File: src/rtl/led_gen_pkg.sv
// Shared definitions for the LED pattern generator:
// pattern mode encodings and timebase helper functions.
package led_gen_pkg;

    typedef enum logic [1:0] {
        MODE_OFF   = 2'd0,
        MODE_ON    = 2'd1,
        MODE_BLINK = 2'd2,
        MODE_BURST = 2'd3
    } mode_e;

    function automatic int calc_div(input int clk_hz, input int tick_hz);
        return clk_hz / tick_hz;
    endfunction

    function automatic int clog2_min1(input int n);
        return (n > 1) ? $clog2(n) : 1;
    endfunction

endpackage

File: src/rtl/led_channel.sv
// One LED pattern channel: mode/half-period registers, phase timer, lit bit.
// Burst slot counter present only when LEDGEN_BURST_EN is defined.
module led_channel
    import led_gen_pkg::*;
#(
    parameter int PER_W        = 16,
`ifdef LEDGEN_BURST_EN
    parameter int BURST_LEN    = 3,
    parameter int GAP_HALVES   = 4,
`endif
    parameter int DEFAULT_HALF = 500
) (
    input  logic             i_clk,
    input  logic             i_reset,
    input  logic             i_tick,
    input  logic             i_wr,
    input  logic [1:0]       i_mode,
    input  logic [PER_W-1:0] i_half,
    output logic             o_lit,
    output logic             o_cycle
);

`ifdef LEDGEN_BURST_EN
    localparam int SLOT_N = 2 * BURST_LEN + GAP_HALVES;
    localparam int SLOT_W = clog2_min1(SLOT_N);

    logic [SLOT_W-1:0] slot_q;
    logic [SLOT_W-1:0] slot_d;
    logic [SLOT_W-1:0] slot_nx;
`endif

    mode_e            mode_q;
    mode_e            mode_d;
    logic [PER_W-1:0] half_q;
    logic [PER_W-1:0] half_d;
    logic [PER_W-1:0] phase_q;
    logic [PER_W-1:0] phase_d;
    logic             lit_q;
    logic             lit_d;
    logic             cycle_q;
    logic             cycle_d;
    logic [PER_W-1:0] half_eff;
    logic             wrap;

    always_comb begin
        half_eff = (half_q == '0) ? PER_W'(1) : half_q;
        wrap     = i_tick && (phase_q == half_eff - 1'b1);
        mode_d   = mode_q;
        half_d   = half_q;
        phase_d  = phase_q;
        lit_d    = lit_q;
        cycle_d  = 1'b0;
`ifdef LEDGEN_BURST_EN
        slot_d   = slot_q;
        slot_nx  = '0;
`endif
        if (i_wr) begin
            // A write restarts the pattern; the same-cycle tick is dropped.
            mode_d  = mode_e'(i_mode);
            half_d  = i_half;
            phase_d = '0;
            lit_d   = (mode_e'(i_mode) == MODE_ON);
`ifdef LEDGEN_BURST_EN
            slot_d  = '0;
`endif
        end else begin
            unique case (mode_q)
                MODE_OFF: begin
                    lit_d   = 1'b0;
                    phase_d = '0;
`ifdef LEDGEN_BURST_EN
                    slot_d  = '0;
`endif
                end
                MODE_ON: begin
                    lit_d   = 1'b1;
                    phase_d = '0;
`ifdef LEDGEN_BURST_EN
                    slot_d  = '0;
`endif
                end
`ifdef LEDGEN_BURST_EN
                MODE_BLINK: begin
                    if (i_tick) phase_d = wrap ? '0 : phase_q + 1'b1;
                    if (wrap) begin
                        lit_d   = ~lit_q;
                        cycle_d = ~lit_q;
                    end
                end
                MODE_BURST: begin
                    if (i_tick) phase_d = wrap ? '0 : phase_q + 1'b1;
                    if (wrap) begin
                        slot_nx = (slot_q == SLOT_W'(SLOT_N - 1)) ?
                                  '0 : slot_q + 1'b1;
                        slot_d  = slot_nx;
                        lit_d   = (32'(slot_nx) < 2 * BURST_LEN) &&
                                  !slot_nx[0];
                        cycle_d = (slot_nx == '0);
                    end
                end
`else
                MODE_BLINK, MODE_BURST: begin
                    if (i_tick) phase_d = wrap ? '0 : phase_q + 1'b1;
                    if (wrap) begin
                        lit_d   = ~lit_q;
                        cycle_d = ~lit_q;
                    end
                end
`endif
                default: begin
                    lit_d = 1'b0;
                end
            endcase
        end
    end

    always_ff @(posedge i_clk) begin
        if (i_reset) begin
            mode_q  <= MODE_OFF;
            half_q  <= PER_W'(DEFAULT_HALF);
            phase_q <= '0;
            lit_q   <= 1'b0;
            cycle_q <= 1'b0;
`ifdef LEDGEN_BURST_EN
            slot_q  <= '0;
`endif
        end else begin
            mode_q  <= mode_d;
            half_q  <= half_d;
            phase_q <= phase_d;
            lit_q   <= lit_d;
            cycle_q <= cycle_d;
`ifdef LEDGEN_BURST_EN
            slot_q  <= slot_d;
`endif
        end
    end

    assign o_lit   = lit_q;
    assign o_cycle = cycle_q;

endmodule

File: src/rtl/led_pattern_gen.sv
// Multi-channel LED pattern generator: shared prescaler, write decode, channels.
// Optional BURST mode enabled by defining LEDGEN_BURST_EN.
module led_pattern_gen
    import led_gen_pkg::*;
#(
    parameter int CLK_HZ       = 25_000_000,
    parameter int TICK_HZ      = 1_000,
    parameter int N_CH         = 4,
    parameter int PER_W        = 16,
    parameter int DEFAULT_HALF = 500,
    parameter int BURST_LEN    = 3,
    parameter int GAP_HALVES   = 4,
    parameter int ACTIVE_LOW   = 1
) (
    input  logic                                     i_clk,
    input  logic                                     i_reset,
    input  logic                                     i_cfg_wr,
    input  logic [((N_CH > 1) ? $clog2(N_CH) : 1)-1:0] i_cfg_ch,
    input  logic [1:0]                               i_cfg_mode,
    input  logic [PER_W-1:0]                         i_cfg_half,
    output logic [N_CH-1:0]                          o_led,
    output logic [N_CH-1:0]                          o_cycle,
    output logic                                     o_tick
);

    localparam int DIV   = calc_div(CLK_HZ, TICK_HZ);
    localparam int CNT_W = clog2_min1(DIV);

    if (DIV < 2 || N_CH < 1 || N_CH > 8 ||
        BURST_LEN < 1 || GAP_HALVES < 0) begin : g_bad_cfg
        $error("led_pattern_gen: illegal parameter set");
    end

    logic [CNT_W-1:0] cnt_q;
    logic [CNT_W-1:0] cnt_d;
    logic             tick;
    logic             ch_ok;
    logic [N_CH-1:0]  wr_ch;
    logic [N_CH-1:0]  lit;
    logic [N_CH-1:0]  cyc;

    always_comb begin
        tick  = (cnt_q == CNT_W'(DIV - 1));
        cnt_d = tick ? '0 : cnt_q + 1'b1;
    end

    always_ff @(posedge i_clk) begin
        if (i_reset) cnt_q <= '0;
        else         cnt_q <= cnt_d;
    end

    // Out-of-range channel numbers match no channel and are dropped.
    always_comb begin
        ch_ok = (32'(i_cfg_ch) < 32'(N_CH));
        wr_ch = '0;
        for (int i = 0; i < N_CH; i++) begin
            if (i_cfg_wr && ch_ok && (32'(i_cfg_ch) == 32'(i)))
                wr_ch[i] = 1'b1;
        end
    end

    for (genvar g = 0; g < N_CH; g++) begin : g_ch
        led_channel #(
            .PER_W       (PER_W),
`ifdef LEDGEN_BURST_EN
            .BURST_LEN   (BURST_LEN),
            .GAP_HALVES  (GAP_HALVES),
`endif
            .DEFAULT_HALF(DEFAULT_HALF)
        ) u_ch (
            .i_clk  (i_clk),
            .i_reset(i_reset),
            .i_tick (tick),
            .i_wr   (wr_ch[g]),
            .i_mode (i_cfg_mode),
            .i_half (i_cfg_half),
            .o_lit  (lit[g]),
            .o_cycle(cyc[g])
        );
    end

    assign o_led   = (ACTIVE_LOW != 0) ? ~lit : lit;
    assign o_cycle = cyc;
    assign o_tick  = tick;

endmodule
File: config.mk
export PLATFORM = asap7
export DESIGN_NAME = led_pattern_gen
export DESIGN_NICKNAME = d
export VERILOG_FILES = /design/src/rtl/led_gen_pkg.sv /design/src/rtl/led_channel.sv /design/src/rtl/led_pattern_gen.sv
export SDC_FILE = /design/constraint.sdc
export NUM_CORES = 1
export LEC_CHECK = 0
export ABC_CLOCK_PERIOD_IN_PS = 500
export BUFFER_PORTS_ARGS = -buffer_cell BUFx2_ASAP7_75t_R
export CAP_MARGIN = 25
export CORE_UTILIZATION = 61
export CORNER = BC
export CTS_CLUSTER_DIAMETER = 8
export DETAILED_ROUTE_END_ITERATION = 6
export MAX_ROUTING_LAYER = M5
export PLACE_DENSITY = 0.8
export SLEW_MARGIN = 15
export SYNTH_ARGS = -nofsm -noshare
export SYNTH_HDL_FRONTEND = slang
export SYNTH_HIERARCHICAL = 1
export SYNTH_MINIMUM_KEEP_SIZE = 0
export SYNTH_SLANG_ARGS = --single-unit
File: constraint.sdc
# times in ps, capacitances in fF
create_clock -name i_clk -period 500 [get_ports i_clk]
set_clock_uncertainty 5 [all_clocks]
set_input_delay 100 -clock i_clk [delete_from_list [all_inputs] [get_ports i_clk]]
set_output_delay 100 -clock i_clk [all_outputs]
set_load 5 [all_outputs]
# Word-level counts from Yosys, hierarchy flattened
# Cells that the tools add are included.
[word_totals]
reg_bits = 159
input_bits = 23
output_inout_bits = 9
wordCells = 138
[op_classes]
add_sub_neg = 9
eq_ne = 29
n_mux = 32
bitwise_logic = 13
reduce_logical = 34
[ops]
columns = ["op", "count"]
rows = [
  ["16-bit 2-to-1 mux", 12],
  ["16-bit case mux with 2 select lines", 4],
  ["16-bit by 1-bit adder with 16-bit output, second input constant", 4],
  ["16-bit equality test", 4],
  ["16-bit logical NOT", 4],
  ["16-bit by 1-bit subtractor with 16-bit output, second input constant", 4],
  ["2-bit OR reduction", 13],
  ["2-bit equality test, second input constant", 10],
  ["4-bit OR reduction", 4],
  ["15-bit by 1-bit adder with 15-bit output, second input constant", 1],
  ["15-bit equality test, second input constant", 1],
  ["2-bit by 1-bit equality test with 1-bit output, second input constant", 6],
  ["1-bit 2-to-1 mux", 12],
  ["3-bit by 1-bit inequality test with 1-bit output, second input constant", 4],
  ["1-bit NOT", 12],
  ["1-bit case mux with 3 select lines", 4],
  ["2-bit logical NOT", 5],
  ["1-bit logical AND", 8],
  ["2-bit inequality test, second input constant", 3],
  ["4-bit NOT", 1],
  ["2-bit by 1-bit inequality test with 1-bit output, second input constant", 1],
]

# Logic depth before layout (Yosys ltp)
# Gate-level depths: netlist of run 1.
[depth]
depth_word = 8
depth_mapped = 10
mapped_depth_nobuf = 8

# Hierarchy
# The synthesis of run 1 kept the hierarchy.
[by_module_without_submodules]
columns = ["mod", "instances", "cells_each", "area_each_um2", "seq_area_each_um2"]
rows = [
  ["led_channel", 4, 335, 39.905, 10.498],
  ["led_pattern_gen", 1, 87, 11.154, 4.374],
]

# Least setup slack after synthesis of run 1
# No wires, ideal clock.
[synth_timing]
path_type = "flip-flop to flip-flop"
from = "register cnt_q[8]"
to = "register g_ch[0].u_ch.phase_q[11]"
setup_time_ps = 13.9
arrival_ps = 255.4
required_time_ps = 481.1
path_slack_ps = 225.7
stages_incl_launch_ff = 9
path_buffers = 1
synth_period_minus_slack_ps = 274.3
cell_sequence = "DFFHQNx1 INVx1 AND4x1 AND4x1 INVx1 BUFx2 OR3x4 AO32x1 AOI21x1"
[synth_via]
elab_chain_len = 5
word_cells_on_any_way = 6
cone_classes = "2 x eq/ne; 3 x mux; 1 x reduce/logical"
[synth_lines]
columns = ["item", "line", "text"]
rows = [
  ["start: declaration", "led_pattern_gen.sv:34", "logic [CNT_W-1:0] cnt_q;"],
  ["start signal: assignment", "led_pattern_gen.sv:49", "else cnt_q <= cnt_d;"],
  ["15-bit equality test (*)", "led_pattern_gen.sv:43", "tick = (cnt_q == CNT_W'(DIV - 1));"],
  ["net o_tick", "led_pattern_gen.sv:23", "output logic o_tick"],
  ["1-bit logical AND", "led_channel.sv:47", "wrap = i_tick && (phase_q == half_eff - 1'b1);"],
  ["16-bit 2-to-1 mux (2 in a row)", "led_channel.sv:103", "if (i_tick) phase_d = wrap ? '0 : phase_q + 1'b1;"],
  ["16-bit case mux with 2 select lines", "led_channel.sv:67", "unique case (mode_q)"],
  ["end signal: assignment", "led_channel.sv:130", "phase_q <= phase_d;"],
  ["end: declaration", "led_channel.sv:36", "logic [PER_W-1:0] phase_q;"],
]
# Mark *: on every way through the listed nets, which the timed path passes. The rest lies on a longest branch. The select of a mux whose other input is x is not followed.
# A chain may end at the register's enable or synchronous reset.

# Worst setup path in the final report of run 1
[layout_timing]
from = "register cnt_q[8]"
to = "output o_tick"
[layout_via]
elab_chain_len = 1
[layout_lines]
columns = ["item", "line"]
rows = [
  ["15-bit equality test", "led_pattern_gen.sv:43"],
  ["end: declaration", "led_pattern_gen.sv:23"],
]
# No other way between the ends.

==> results of run 1 <==
## metal layers
layer	GRT usage, %	part of all wire (%)	vias up
M1	-	-	4998
M2	26.7	38	6755
M3	24.1	52	679
M4	2.00	9.6	42
M5	1.93	1.2	0
M6	-	0	0
M7	-	0	-
## logic make-up after synthesis
| family | Yosys count |
|---|---|
| xor+xnor | 72 |
| buf+inv | 237 |
| compound gates | 313 |
| simple gates | 646 |
| flops | 159 |
## worst min-delay path, cell delays in order (launching register included)
cell                  delay (ps)
DFFHQNx1_ASAP7_75t_R          37
OA21x2_ASAP7_75t_R            16
NOR2x1_ASAP7_75t_R             6
## cells in the final DEF (no fill, tap or decap), types with 9 or more instances in the layout
cell type,Yosys,routed
AOI21x1_ASAP7_75t_R,69,69
INVx1_ASAP7_75t_R,140,140
AO21x1_ASAP7_75t_R,56,56
AO32x1_ASAP7_75t_R,48,48
AND4x1_ASAP7_75t_R,57,56
XNOR2x2_ASAP7_75t_R,33,33
AND3x1_ASAP7_75t_R,43,43
OR2x2_ASAP7_75t_R,103,103
OR3x4_ASAP7_75t_R,16,16
BUFx10_ASAP7_75t_R,0,16
AO22x1_ASAP7_75t_R,12,12
NAND2x1_ASAP7_75t_R,160,160
BUFx2_ASAP7_75t_R,62,33
OAI21x1_ASAP7_75t_R,38,38
AND5x1_ASAP7_75t_R,30,30
OR3x1_ASAP7_75t_R,70,70
AND2x2_ASAP7_75t_R,33,33
XOR2x2_ASAP7_75t_R,38,38
OA211x2_ASAP7_75t_R,54,54
DFFHQNx1_ASAP7_75t_R,159,159
NOR2x1_ASAP7_75t_R,32,32
OR5x1_ASAP7_75t_R,12,12
OR4x1_ASAP7_75t_R,58,58
OA21x2_ASAP7_75t_R,16,16
NOR3x1_ASAP7_75t_R,9,9
## power groups by stage
stage	logic (mW)	registers, mW	clock network, mW
after global routing	0.127	0.514	0.488
final	0.122	0.513	0.471
after detailed placement	0.121	0.529	0
after floorplan	0.114	0.523	0
after global placement	0.120	0.529	0
after CTS	0.121	0.514	0.473
## per-stage QoR
stage | util, % | power (mW)
6_report | 63.3 | 1.11
5_1_grt | 63.3 | 1.13
4_1_cts | 63.3 | 1.11
3_5_place_dp | 61.3 | 0.650
3_3_place_gp | 61.3 | 0.648
2_1_floorplan | - | 0.637
## synthesized netlist by cell type (all sizes together)
cell    count  area (um2)
OAI22       4       0.583
AOI211      4       0.700
AO221       4       0.583
AOI21      69        8.05
AND3       44        3.86
NOR3        9        1.44
OR2       107        9.71
NAND3       8        1.28
NOR2       32        2.80
XOR2       39        6.27
OAI21      38        4.43
OA31        4       0.875
XNOR2      33        5.29
AND2       33        2.89
OA211      54        6.30
AND5       30        3.50
DFFHQN    159        46.4
AND4       57        5.82
AO22       12        1.57
INV       140        6.12
AO32       48        5.60
OR3        91        8.73
AOI221      4       0.816
BUF        97        8.69
AO21       56        4.90
OR4        59        6.04
OR5        16        1.92
OA21       16        1.63
NAND2     160        14.0
## final cells by class
| type | count | area, um2 | share of cell area [%] |
|---|---|---|---|
| Inverter | 140 | 6.12 | 3.52 |
| Timing Repair Buffer | 38 | 2.87 | 1.65 |
| Clock buffer | 23 | 4.53 | 2.61 |
| Tap cell | 122 | 3.56 | 2.05 |
| Sequential cell | 159 | 46.4 | 26.7 |
| Multi-Input combinational cell | 1031 | 110 | 63.0 |
| Clock inverter | 9 | 0.860 | 0.495 |
## flip-flops by register name, summed over array words and instances, names as in the netlist
name	count
g_ch.u_ch/half_q	64
g_ch.u_ch/phase_q	64
cnt_q	15
g_ch.u_ch/o_lit	4
g_ch.u_ch/o_cycle	4
g_ch.u_ch/mode_q	8
## worst min-delay path by stage
stage | start | endpoint | slack (ps) | cells after the start
3_3_place_gp | g_ch[0].u_ch/mode_q[0] | g_ch[0].u_ch/mode_q[0] | 41 | 2
5_1_grt | g_ch[0].u_ch/mode_q[0] | g_ch[0].u_ch/mode_q[0] | 44 | 2
6_report | g_ch[0].u_ch/mode_q[0] | g_ch[0].u_ch/mode_q[0] | 42 | 2
2_1_floorplan | g_ch[0].u_ch/mode_q[0] | g_ch[0].u_ch/mode_q[0] | 41 | 2
3_5_place_dp | g_ch[0].u_ch/mode_q[0] | g_ch[0].u_ch/mode_q[0] | 41 | 2
4_1_cts | g_ch[0].u_ch/mode_q[0] | g_ch[0].u_ch/mode_q[0] | 42 | 2
==> results.md, run 1 <==
Status:
- The flow ran to the end, and the final reports show no timing, DRC or antenna violations.

Power:
- Summed over all nets, the switching power comes to 0.291 mW.
- The total leakage power is roughly 120 nW.
- The clock network accounts for 42.6% of the total power.
- The peak ir drop on the vdd network is 3430 uV.
- The internal portion of the total power is 0.815 mW.
- The fraction of power consumed by sequential logic is 46.4%.
- Of the total power, the share spent switching nets is 26.3%.
- For this design the ratio of total power to cell area is 6360 mW/mm2.
- In this run, the combinational gates consume 11.0% of the power.

Detailed routing:
- After the first detailed-routing iteration, the DRC count stood at ~310.
- The first detailed-routing pass took 4 iterations.
- The total length of routed wires is 3240 um.
- In the detailed route, the total length drawn on M3 is 1670 um.
- After detailed routing, the average wire length per cell comes to 2.13 um.
- The detailed-routed wire length on M4 is slightly above 300 um.
- After detailed routing, the number of vias per cell comes to 8.20.
- The M2 layer wirelength in the final routing is 1220 um.
- The DRC violation count after routing is 0.
- The via count is 12500.
- The count of nets left with antenna violations once routing finished came out at 0.

Final layout:
- The share of final-layout standard cells stronger than drive strength 1 is 27.4%.
- After filler insertion, the fill cell instance count of the layout stands at 1449.
- For this run, the number of standard cells in the final layout without fillers is 1522.
- 0 antenna diodes ended up in the layout.
- The post-route cell area is 174 um2.
- Relative to the synthesized area, the layout overhead comes to 1.84%.
- The net count of the finished layout is around 1400.

Worst setup path:
- In this run the worst setup path begins at cnt_q[8].
- The data arrival time at the worst-slack endpoint is 253 ps.
- On the worst path, the slowest cell contributes a delay of 67 ps.
- The worst-path cell with the longest stage delay is AND4x2_ASAP7_75t_R.
- The kind of end point of the critical path is a primary output.
- The number of cell instances on the worst register-to-register path is 7.
- The worst setup path is launched from a flop.
- The number of buffer and inverter stages on the critical path is 2.
- For the worst setup path, the data required time is 395 ps.
- Counting buffers and inverters, the worst setup path is 4 cells deep.
- The path type of the worst setup path is reg2out.
- The reg-to-reg endpoint is g_ch[0].u_ch/o_cycle.
- The slack of the worst reg-to-reg path is between 150 and 200 ps.
- The top fanout value on the critical path is 39.
- The startpoint identified for the worst register-to-register timing path is cnt_q[8].
- The signal on the critical path passes through INVx1, AND4x1, AND4x2, BUFx2.
- In this run the worst setup path terminates at o_tick.
- The cell family contributing the most delay on the critical path is simple AND/OR/NAND/NOR gates.

Yosys:
- The Yosys step of the flow raised 36 warnings.
- The share of the synthesized area in compound gates (AO/OA/AOI/OAI) is about a fifth.
- The netlist area before placement is 171 um2.
- The adder-cell share of the synthesized area is 0%.
- A synthesized cell averages approximately 0.12 um2.
- Summing the areas of all xor and xnor instances in the mapped netlist gives 6.77% of the synthesized area.
- The synthesized design contains 159 register bits.
- The post-synth net total is 1450.
- After synthesis, the largest family of logic cells by area is simple AND/OR/NAND/NOR gates.
- Synthesis instantiated 39 different standard cells from the library.
- Of the synthesized area, sequential elements account for 27.1%.
- The synthesized netlist devotes 36.3% of its cell area to simple gates.
- The post-synthesis instance total is 1427.

Hold path:
- The classification of the worst-slack hold path is reg2reg.

Placed design:
- At the placement stage, the worst setup path has a slack of 160 ps.
- The total half-perimeter wirelength after legalization and detailed placement is 2340 um.
- The congestion estimate from routability-driven global placement came to 0.661.
- Counting tap cells, the placed design contains a total of 1490 instances.
- The placed instances occupy a cell area of ~170 um2.
- The count of buffers added on input and output ports is 31.

STA:
- The portion of the clock cycle consumed by the worst path in the final layout is 71.7%.
- Setup violations remaining at the end of the flow were counted as 0.
- Across all hold checks on the routed design, the worst slack comes to 42.1 ps.
- The hold violation total from the final report is 0.
- The number of pins with negative max-slew slack in the final report is 0.
- The minimum clock period is 358 ps.
- The final setup TNS is 0 ps.
- For the pin with the worst max-slew slack, the measured transition is 137 ps.
- The achievable clock frequency is 2790 MHz.
- The normalized max-slew margin is 57.2%.
- Setup slack on the critical path of the routed design comes to between 100 and 150 ps.
- Setup repair after global routing left no endpoint under its margin.

Floorplan:
- The die outline width is between 15 and 20 um.
- Row generation in the floorplan step produced 61 rows.
- The core outline area is ~270 um2.
- The area of the die is 351 um2.
- Pin placement for this block handled 32 I/O pins.
- The initial utilization of the core area, before any placement, comes to a little over 60%.
- The die span in y is approximately 19 um.

Clock tree:
- Clock-pin slew was measured on the worst setup and hold paths at roughly 15 ps.
- For this design, the CTS-stage hold fixing added 0 buffers.
- The worst-case clock buffer depth is 2.
- TritonCTS built the clock tree.
- The clock sink count is 159.
- The maximum level of the CTS H-tree is 4.
- Clock tree synthesis inserted a total of 17 buffers.
- Post-CTS repair changed the size of 0 cells.
- For the worst-skew pair, the clock arrives at the later sink with an insertion delay of 64 ps.
- The clock root buffer master is BUFx4_ASAP7_75t_R.
- Post-CTS timing repair inserted 0 buffers for setup.

Run:
- Max-cap violations in this run came to 0.

Global route:
- The number of global-route vias before repair came to 11300.
- The first global-routing pass estimated around 5300 um of wire.
- Global routing used 14.8% of the available tracks across all layers.
- The largest net degree at the start of global routing is 42.
- The sum of overflow across all layers after global routing is 0.
Note: power is estimated with default switching activity, not from simulation.
==> run 2, diff against run 1 <==
- ABC_AREA: not set -> 1
- ABC_CLOCK_PERIOD_IN_PS: 500 -> 305
- CORE_UTILIZATION: 61 -> 57
- PLACE_DENSITY: 0.8 -> 0.79
- clock period: 500 -> 305 ps (I/O delays scaled with it)
==> results.md, run 2 <==
Final layout:
- The largest registers in the layout are g_ch.u_ch/half_q x64, g_ch.u_ch/phase_q x64, cnt_q x15.
- The number of antenna cells inserted is 0 (unchanged).
- The number of nets in the finished design is 1521 (+7.9%).
- The post-route cell area is 195 um2 (+12%).
- The most common cell after layout, fill and taps aside is NAND2x1_ASAP7_75t_R.
- The synthesis-to-layout area growth is 7.58%.
- The final cell count without fillers is 1641 (+7.8%).
- In the layout the commonest cells are NAND2x1_ASAP7_75t_R (236), INVx1_ASAP7_75t_R (178), DFFHQNx1_ASAP7_75t_R (156).
- The fraction of the core area covered by cells at the end of the flow was 62.5% (-0.76 points).
- The share of final-layout standard cells stronger than drive strength 1 came to 32.2% (+4.9 points).

Global route:
- The global-route wire length before repair is 5110 um (-3.2%).
- The number of global-route vias before repair is 10700 (-5.3%).
- The global-route total usage across every layer is 13.1% (-1.6 points).
- The sum of overflow across all layers after global routing is 0 (unchanged).
- The largest net degree at the start of global routing was 20 (-52%).

STA:
- The smallest hold slack is 9.58 ps (-32.5 ps).
- In the finished design, the share of the clock period the worst path needs comes to between 90% and 100%.
- The hold violation total from the final report came to 0 (unchanged).
- After layout, the minimum clock period comes to 300 ps.
- The transition time at the pin with the least slew margin is 138 ps (+1.04 ps).
- The number of pins with negative max-slew slack in the final report is 0 (unchanged).
- The count of final setup violators was 0 (unchanged).
- The normalized max-slew margin is 56.9% (-0.33 points).
- Static timing analysis puts the maximum clock frequency at 3340 MHz.
- Setup repair after global routing left no endpoint under its margin.
- The final setup TNS came to 0 ps (unchanged).

Detailed routing:
- The M2 layer wirelength in the final routing came to 1280 um (+4.7%).
- The total length of routed wires came to 3140 um (-3.3%).
- The DRC violation count after routing is 0 (unchanged).
- The wire length per cell after detailed routing was 1.91 um (-10%).
- The detailed-routed wire length on M4 is 195 um (-37%).
- The per-cell via count in the routed design came to 6.83 (-17%).
- The routed length on M3 is 1620 um (-3.0%).
- The detailed-router iteration count before antenna repair is 4 (unchanged).
- The via count was 11200 (-10%).
- Signal routing reaches up to M5.
- The violation count after the first detailed-route iteration came to 141 (-55%).
- The number of routed nets with antenna violations was 0 (unchanged).

Floorplan:
- The row count came to 65 (+6.6%).
- The top-level I/O count is 32 (unchanged).
- The die outline width is 19.8 um (+5.9%).
- The initial core utilization was 58.1% (-4.0 points).
- The core outline area was 312 um2 (+13%).
- The die span in y is 19.8 um (+5.9%).
- The area of the die was 393 um2 (+12%).

Yosys:
- The post-synthesis instance total was 1440 (+0.91%).
- The share of the synthesized area in the top cell type was 25.6% (-1.6 points).
- The number of synthesized register bits is 159 (unchanged).
- By count the netlist is led by NAND2x1_ASAP7_75t_R (236), INVx1_ASAP7_75t_R (178), DFFHQNx1_ASAP7_75t_R (159).
- The warning count from the yosys run is 36 (unchanged).
- The sequential fraction of the synthesis area was 25.6% (-1.6 points).
- Among all flip-flop cells after synthesis, the most frequent one is DFFHQNx1_ASAP7_75t_R.
- The fraction of synthesis flops using an asynchronous set or reset pin is 0% (unchanged).
- The per-instance average area after synthesis was 0.126 um2 (+5.2%).
- In the post-synthesis netlist, the biggest area contributors are DFFHQNx1_ASAP7_75t_R (26%), NAND2x1_ASAP7_75t_R (11%), XOR2x2_ASAP7_75t_R (10%).
- The netlist area before placement came to 181 um2 (+6.1%).
- The number of unique standard cell types used by synthesis is 31 (-21%).
- The post-synth net total is 1463 (+0.90%).
- Among all cell types in the netlist, the one instantiated most often is NAND2x1_ASAP7_75t_R.
- The cell taking the most area after synthesis is DFFHQNx1_ASAP7_75t_R.

Clock tree:
- The number of hold buffers added after cts was 0 (unchanged).
- The number of CTS-inserted buffers is 17 (unchanged).
- The source-to-sink clock delay at the later pin of the worst-skew pair is 67 ps (+3 ps).
- The maximum level of the CTS H-tree is 4 (unchanged).
- The tree is rooted in a BUFx4_ASAP7_75t_R.
- The clock tree from TritonCTS is built.
- The worst-case clock buffer depth is 2 (unchanged).
- The post-CTS clock slew at the launch and capture registers of the worst setup and hold paths is 17 ps (+2 ps).
- The clock sink count is 159 (unchanged).

Worst setup path:
- The largest stage delay on the critical path is 52 ps (-15 ps).
- The signal on the critical path passes through NAND2x2, NOR2x2, NAND2x2, OAI21x1, NOR2x2, XOR2x2, NAND2x2, NAND2x2, NAND2x2, NOR2x2, AOI21x1, BUFx6f, NAND2x1, AOI21x1.
- The critical path launch point type is a flop.
- The required time at the endpoint of the critical path was 352 ps (-43 ps).
- The path type of the worst setup path is reg2reg.
- STA classifies the critical path endpoint as a flop.
- The library cell appearing most often on the critical path is NAND2x2_ASAP7_75t_R.
- The top fanout value on the critical path is 16 (-59%).
- The data arrival time at the worst-slack endpoint was 346 ps (+93 ps).
- The worst-path cell with the longest stage delay is DFFHQNx2_ASAP7_75t_R.

Hold path:
- The classification of the worst-slack hold path is in2reg.

Placed design:
- The count of buffers from port buffering is 31 (unchanged).
- The last weighted congestion value of the routability-driven placer came to 0.622 (-5.8%).
- The instance count after placement with tap cells included is 1603 (+7.6%).
- The total half-perimeter wirelength after legalization and detailed placement is 2470 um (+5.8%).
- The post-place instance area is 187 um2 (+11%).

Power:
- The power density over cell area is 10200 mW/mm2 (+61%).
- The total leakage power was 130 nW (+11%).
- The peak ir drop on the vdd network was 4760 uV (+39%).

Run:
- The number of max-cap violations is 0 (unchanged).

Status:
- The run finished with clean final reports.
-- run 2: changes by cell type after synthesis, sizes merged, moves of 51 or more --
cell,previous run,this run
NOR2,32,168
OR2,107,24
XOR2,39,116
AND4,57,1
AOI21,69,122
BUF,97,41
NAND2,160,315
OR4,59,8
OR3,91,0
-- run 2: per-stage QoR --
| step | setup slack (ps) | power [mW] |
|---|---|---|
| global route | 0.497 | 2.04 |
| detailed placement | 14.1 | 1.19 |
| finish | 5.27 | 1.99 |
| CTS | 12.4 | 2.00 |
| global placement | 18.5 | 1.18 |
| floorplan | 4.84 | 1.14 |
-- run 2: repair_timing --
action	4_1_cts	5_1_grt
pin swaps	0	1
endpoints found under the setup margin	1	4
setup buffers	2	4
gates resized for setup	0	3
-- run 2: final timing paths --
check | from | to | slack, ps | cells past startpoint
setup reg to reg | g_ch[3].u_ch/half_q[13] | g_ch[3].u_ch/phase_q[1] | 5 | 14
hold reg to reg | g_ch[1].u_ch/half_q[7] | g_ch[1].u_ch/half_q[7] | 37 | 1
setup / recovery | g_ch[3].u_ch/half_q[13] | g_ch[3].u_ch/phase_q[1] | 5 | 14
hold / removal | i_cfg_half[14] | g_ch[1].u_ch/half_q[14] | 10 | 2
-- run 2: where the power goes --
part	switching (mW)	internal [mW]	leakage, nW
Combinational	0.188	0.134	99.4
Clock	0.423	0.409	5.47
Sequential	0.0274	0.812	25.4
Total	0.638	1.36	130
-- run 2: critical path: cells and delay by family, from the launching register on --
kind                      cells  cell delay, ps
AOI/OAI and AO/OA             3              45
xor gates and xnor gates      1              26
buffers and inverters         1              19
DFF                           1              52
and+or+nand+nor               9             118
-- run 2: logic make-up (layout without fill, tap and decap cells) --
kind of cell,count (synthesis),after routing,share of synthesized area [%]
buf+inv,225,296,6.99
flops,159,159,25.6
simple gates,615,615,35.7
compound gates,293,293,18.6
xor+xnor,148,148,13.1
-- run 2: final cells by class --
type                       count  area [um2]
multi-input combinational   1056         122
fill                        1538         117
sequential                   159        46.4
inverter                     184        8.21
timing repair buffer          80        6.95
clock buffer                  18        3.81
tap                          130        3.79
clock inverter                14        3.60
-- run 2: metal layers --
metal,vias to the layer above,GRT usage [%]
M7,-,-
M6,0,-
M2,6191,23.2
M1,4638,-
M4,34,2.03
M5,0,1.97
M3,346,21.5
==> run 3, diff against run 2 <==
- ABC_AREA: 1 -> not set
==> results.md, run 3 (same netlist as run 1, synthesis figures left out) <==
Hold path:
- The startpoint identified for the worst hold timing path is i_cfg_half[1].
- The worst hold path cell count is 2 (unchanged).
- In this run the worst hold path is classified as in2reg.
- For hold timing, the worst endpoint is g_ch[0].u_ch/half_q[1].

Power:
- The total chip power is 1.91 mW (-4.3%).
- The peak ir drop on the vdd network was 4550 uV (-4.3%).
- The power density over cell area is 10400 mW/mm2 (+2.0%).
- The total leakage power is 128 nW (-1.6%).

Detailed routing:
- The number of routed nets with antenna violations is 0 (unchanged).
- The routed length on M3 is 1810 um (+12%).
- The total length of routed wires is 3450 um (+10%).
- The detailed-routed wire length on M4 was 347 um (+78%).
- The per-cell via count in the routed design came to 8.05 (+18%).
- The wire length per cell after detailed routing is 2.15 um (+12%).
- The via count was 13000 (+16%).
- The M2 layer wirelength in the final routing is 1270 um (-0.78%).
- The DRC violation count after routing is 0 (unchanged).
- The violation count after the first detailed-route iteration was 403 (+190%).
- The detailed-router iteration count before antenna repair is 4 (unchanged).

Final layout:
- Compared with the post-synthesis result, the final layout area differs by 7.14%.
- The number of nets in the finished design came to 1493 (-1.8%).
- The largest registers in the layout are g_ch.u_ch/half_q x64, g_ch.u_ch/phase_q x64, cnt_q x15.
- The share of final-layout standard cells stronger than drive strength 1 came to 31.4% (-0.81 points).
- The library cell used most frequently in the layout, excluding fill and tap cells, is NAND2x1_ASAP7_75t_R.
- The number of antenna cells inserted is 0 (unchanged).
- The fraction of the core area covered by cells at the end of the flow is 62.2% (-0.28 points).
- The final cell count without fillers came to 1609 (-2.0%).
- The post-route cell area is 183 um2 (-6.2%).
- In the layout the commonest cells are NAND2x1_ASAP7_75t_R (160), DFFHQNx1_ASAP7_75t_R (159), INVx1_ASAP7_75t_R (140).

Clock tree:
- The worst-case clock buffer depth is 2 (unchanged).
- The number of hold buffers added after cts is 0 (unchanged).
- The clock sink count is 159 (unchanged).
- The number of CTS-inserted buffers is 17 (unchanged).
- The post-CTS clock slew at the launch and capture registers of the worst setup and hold paths was 16 ps (about the same).
- The source-to-sink clock delay at the later pin of the worst-skew pair is 64 ps (-3 ps).
- The clock tree from TritonCTS is built.
- The maximum level of the CTS H-tree is 4 (unchanged).
- The clock root buffer master is BUFx4_ASAP7_75t_R.

Worst setup path:
- Tracing the worst setup path back leads to its startpoint at cnt_q[8].
- Walking the worst path, the cells encountered are INVx1, AND4x1, AND4x2, BUFx4f, BUFx2.
- The largest stage delay on the critical path is 46 ps (-6 ps).
- The number of buffer and inverter stages on the critical path came to 3 (+2).
- STA classifies the critical path endpoint as a primary output.
- In this design, the largest share of critical-path delay is due to buffers and inverters.
- The required time at the endpoint of the critical path is 239 ps (-113 ps).
- For this design, the slowest cell found on the critical path is DFFHQNx1_ASAP7_75t_R.
- In this run the critical register-to-register path is captured at g_ch[1].u_ch/phase_q[14].
- The top fanout value on the critical path is 20 (+4).
- The start of the worst register-to-register path is g_ch[1].u_ch/half_q[5].
- The setup path with the least slack is of type reg2out.
- The data arrival time at the worst-slack endpoint is 229 ps (-117 ps).
- The slack of the worst reg-to-reg path was 18 ps (+13 ps).
- The worst setup path is launched from a flop.
- The number of cell instances on the worst register-to-register path is 7 (-7).

Placed design:
- The post-place instance area is 176 um2 (-6.0%).
- The worst setup timing slack at the placement stage is 25.8 ps (+11.7 ps).
- The instance count after placement with tap cells included is 1576 (-1.7%).
- The last weighted congestion value of the routability-driven placer is 0.676 (+8.6%).
- The count of buffers from port buffering is 31 (unchanged).
- The total half-perimeter wirelength after legalization and detailed placement is 2530 um (+2.3%).

Global route:
- The number of global-route vias before repair is 12000 (+12%).
- The global-route total usage across every layer is 14.8% (+1.7 points).
- The largest net degree at the start of global routing is 33 (+65%).
- The global-route wire length before repair was 5590 um (+9.4%).
- The sum of overflow across all layers after global routing is 0 (unchanged).

Floorplan:
- The die span in y is 19.3 um (-2.6%).
- The core outline area is 294 um2 (-5.7%).
- The top-level I/O count came to 32 (unchanged).
- The die outline width is 19.3 um (-2.6%).
- The row count is 63 (-3.1%).
- The initial core utilization is 58.1% (about the same).
- The area of the die is 373 um2 (-5.2%).

STA:
- The minimum clock period came to 295 ps (-4.77 ps).
- The transition time at the pin with the least slew margin came to 75.2 ps (-62.8 ps).
- The count of final setup violators is 0 (unchanged).
- The hold violation total from the final report came to 0 (unchanged).
- The setup slack after layout is 10.0 ps (+4.77 ps).
- The portion of the clock cycle consumed by the worst path in the final layout came to 96.7% (-1.6 points).
- The achievable clock frequency is 3390 MHz (+1.6%).
- The normalized max-slew margin came to 76.5% (+20 points).
- The smallest hold slack was 16.6 ps (+7.05 ps).
- The number of pins with negative max-slew slack in the final report came to 0 (unchanged).
- The final setup TNS is 0 ps (unchanged).
- Setup repair after global routing left no endpoint under its margin.

Status:
- The run finished with clean final reports.

Run:
- The number of max-cap violations was 0 (unchanged).
## run 3: timing repair
item	CTS	global route
resized for setup	1	0
setup endpoints to repair	1	0
setup buffers	1	0
## run 3: worst max-delay path by stage
stage                                     to  slack, ps  cells past startpoint
global route                          o_tick        0.3                      5
floorplan           g_ch[0].u_ch/phase_q[11]         31                      8
global placement        g_ch[1].u_ch/o_cycle         29                      7
finish                                o_tick         10                      5
detailed placement      g_ch[2].u_ch/o_cycle         26                      6
CTS                                   o_tick          9                      5
## run 3: routing by layer
| metal | GRT usage (%) | vias up | share of wire [%] |
|---|---|---|---|
| M3 | 24.5 | 719 | 52 |
| M6 | - | 0 | 0 |
| M5 | 1.47 | 0 | 0.78 |
| M4 | 2.25 | 30 | 10 |
| M2 | 26.7 | 7045 | 37 |
| M1 | - | 5166 | - |
| M7 | - | - | 0 |
## run 3: cell type report
class	instances	area (um2)
fillers	1492	111
multi-input cells	1031	110
flip-flops and latches	159	46.4
repair buffers	121	10.2
inverters	140	6.12
clock buffers	21	4.71
well taps	126	3.67
clock inverters	11	2.32
## run 3: power by group
part	switching (mW)	leakage [nW]	internal (mW)
Combinational	0.125	97.3	0.108
Sequential	0.0185	25.2	0.809
Clock	0.373	5.63	0.474
Total	0.517	128	1.39
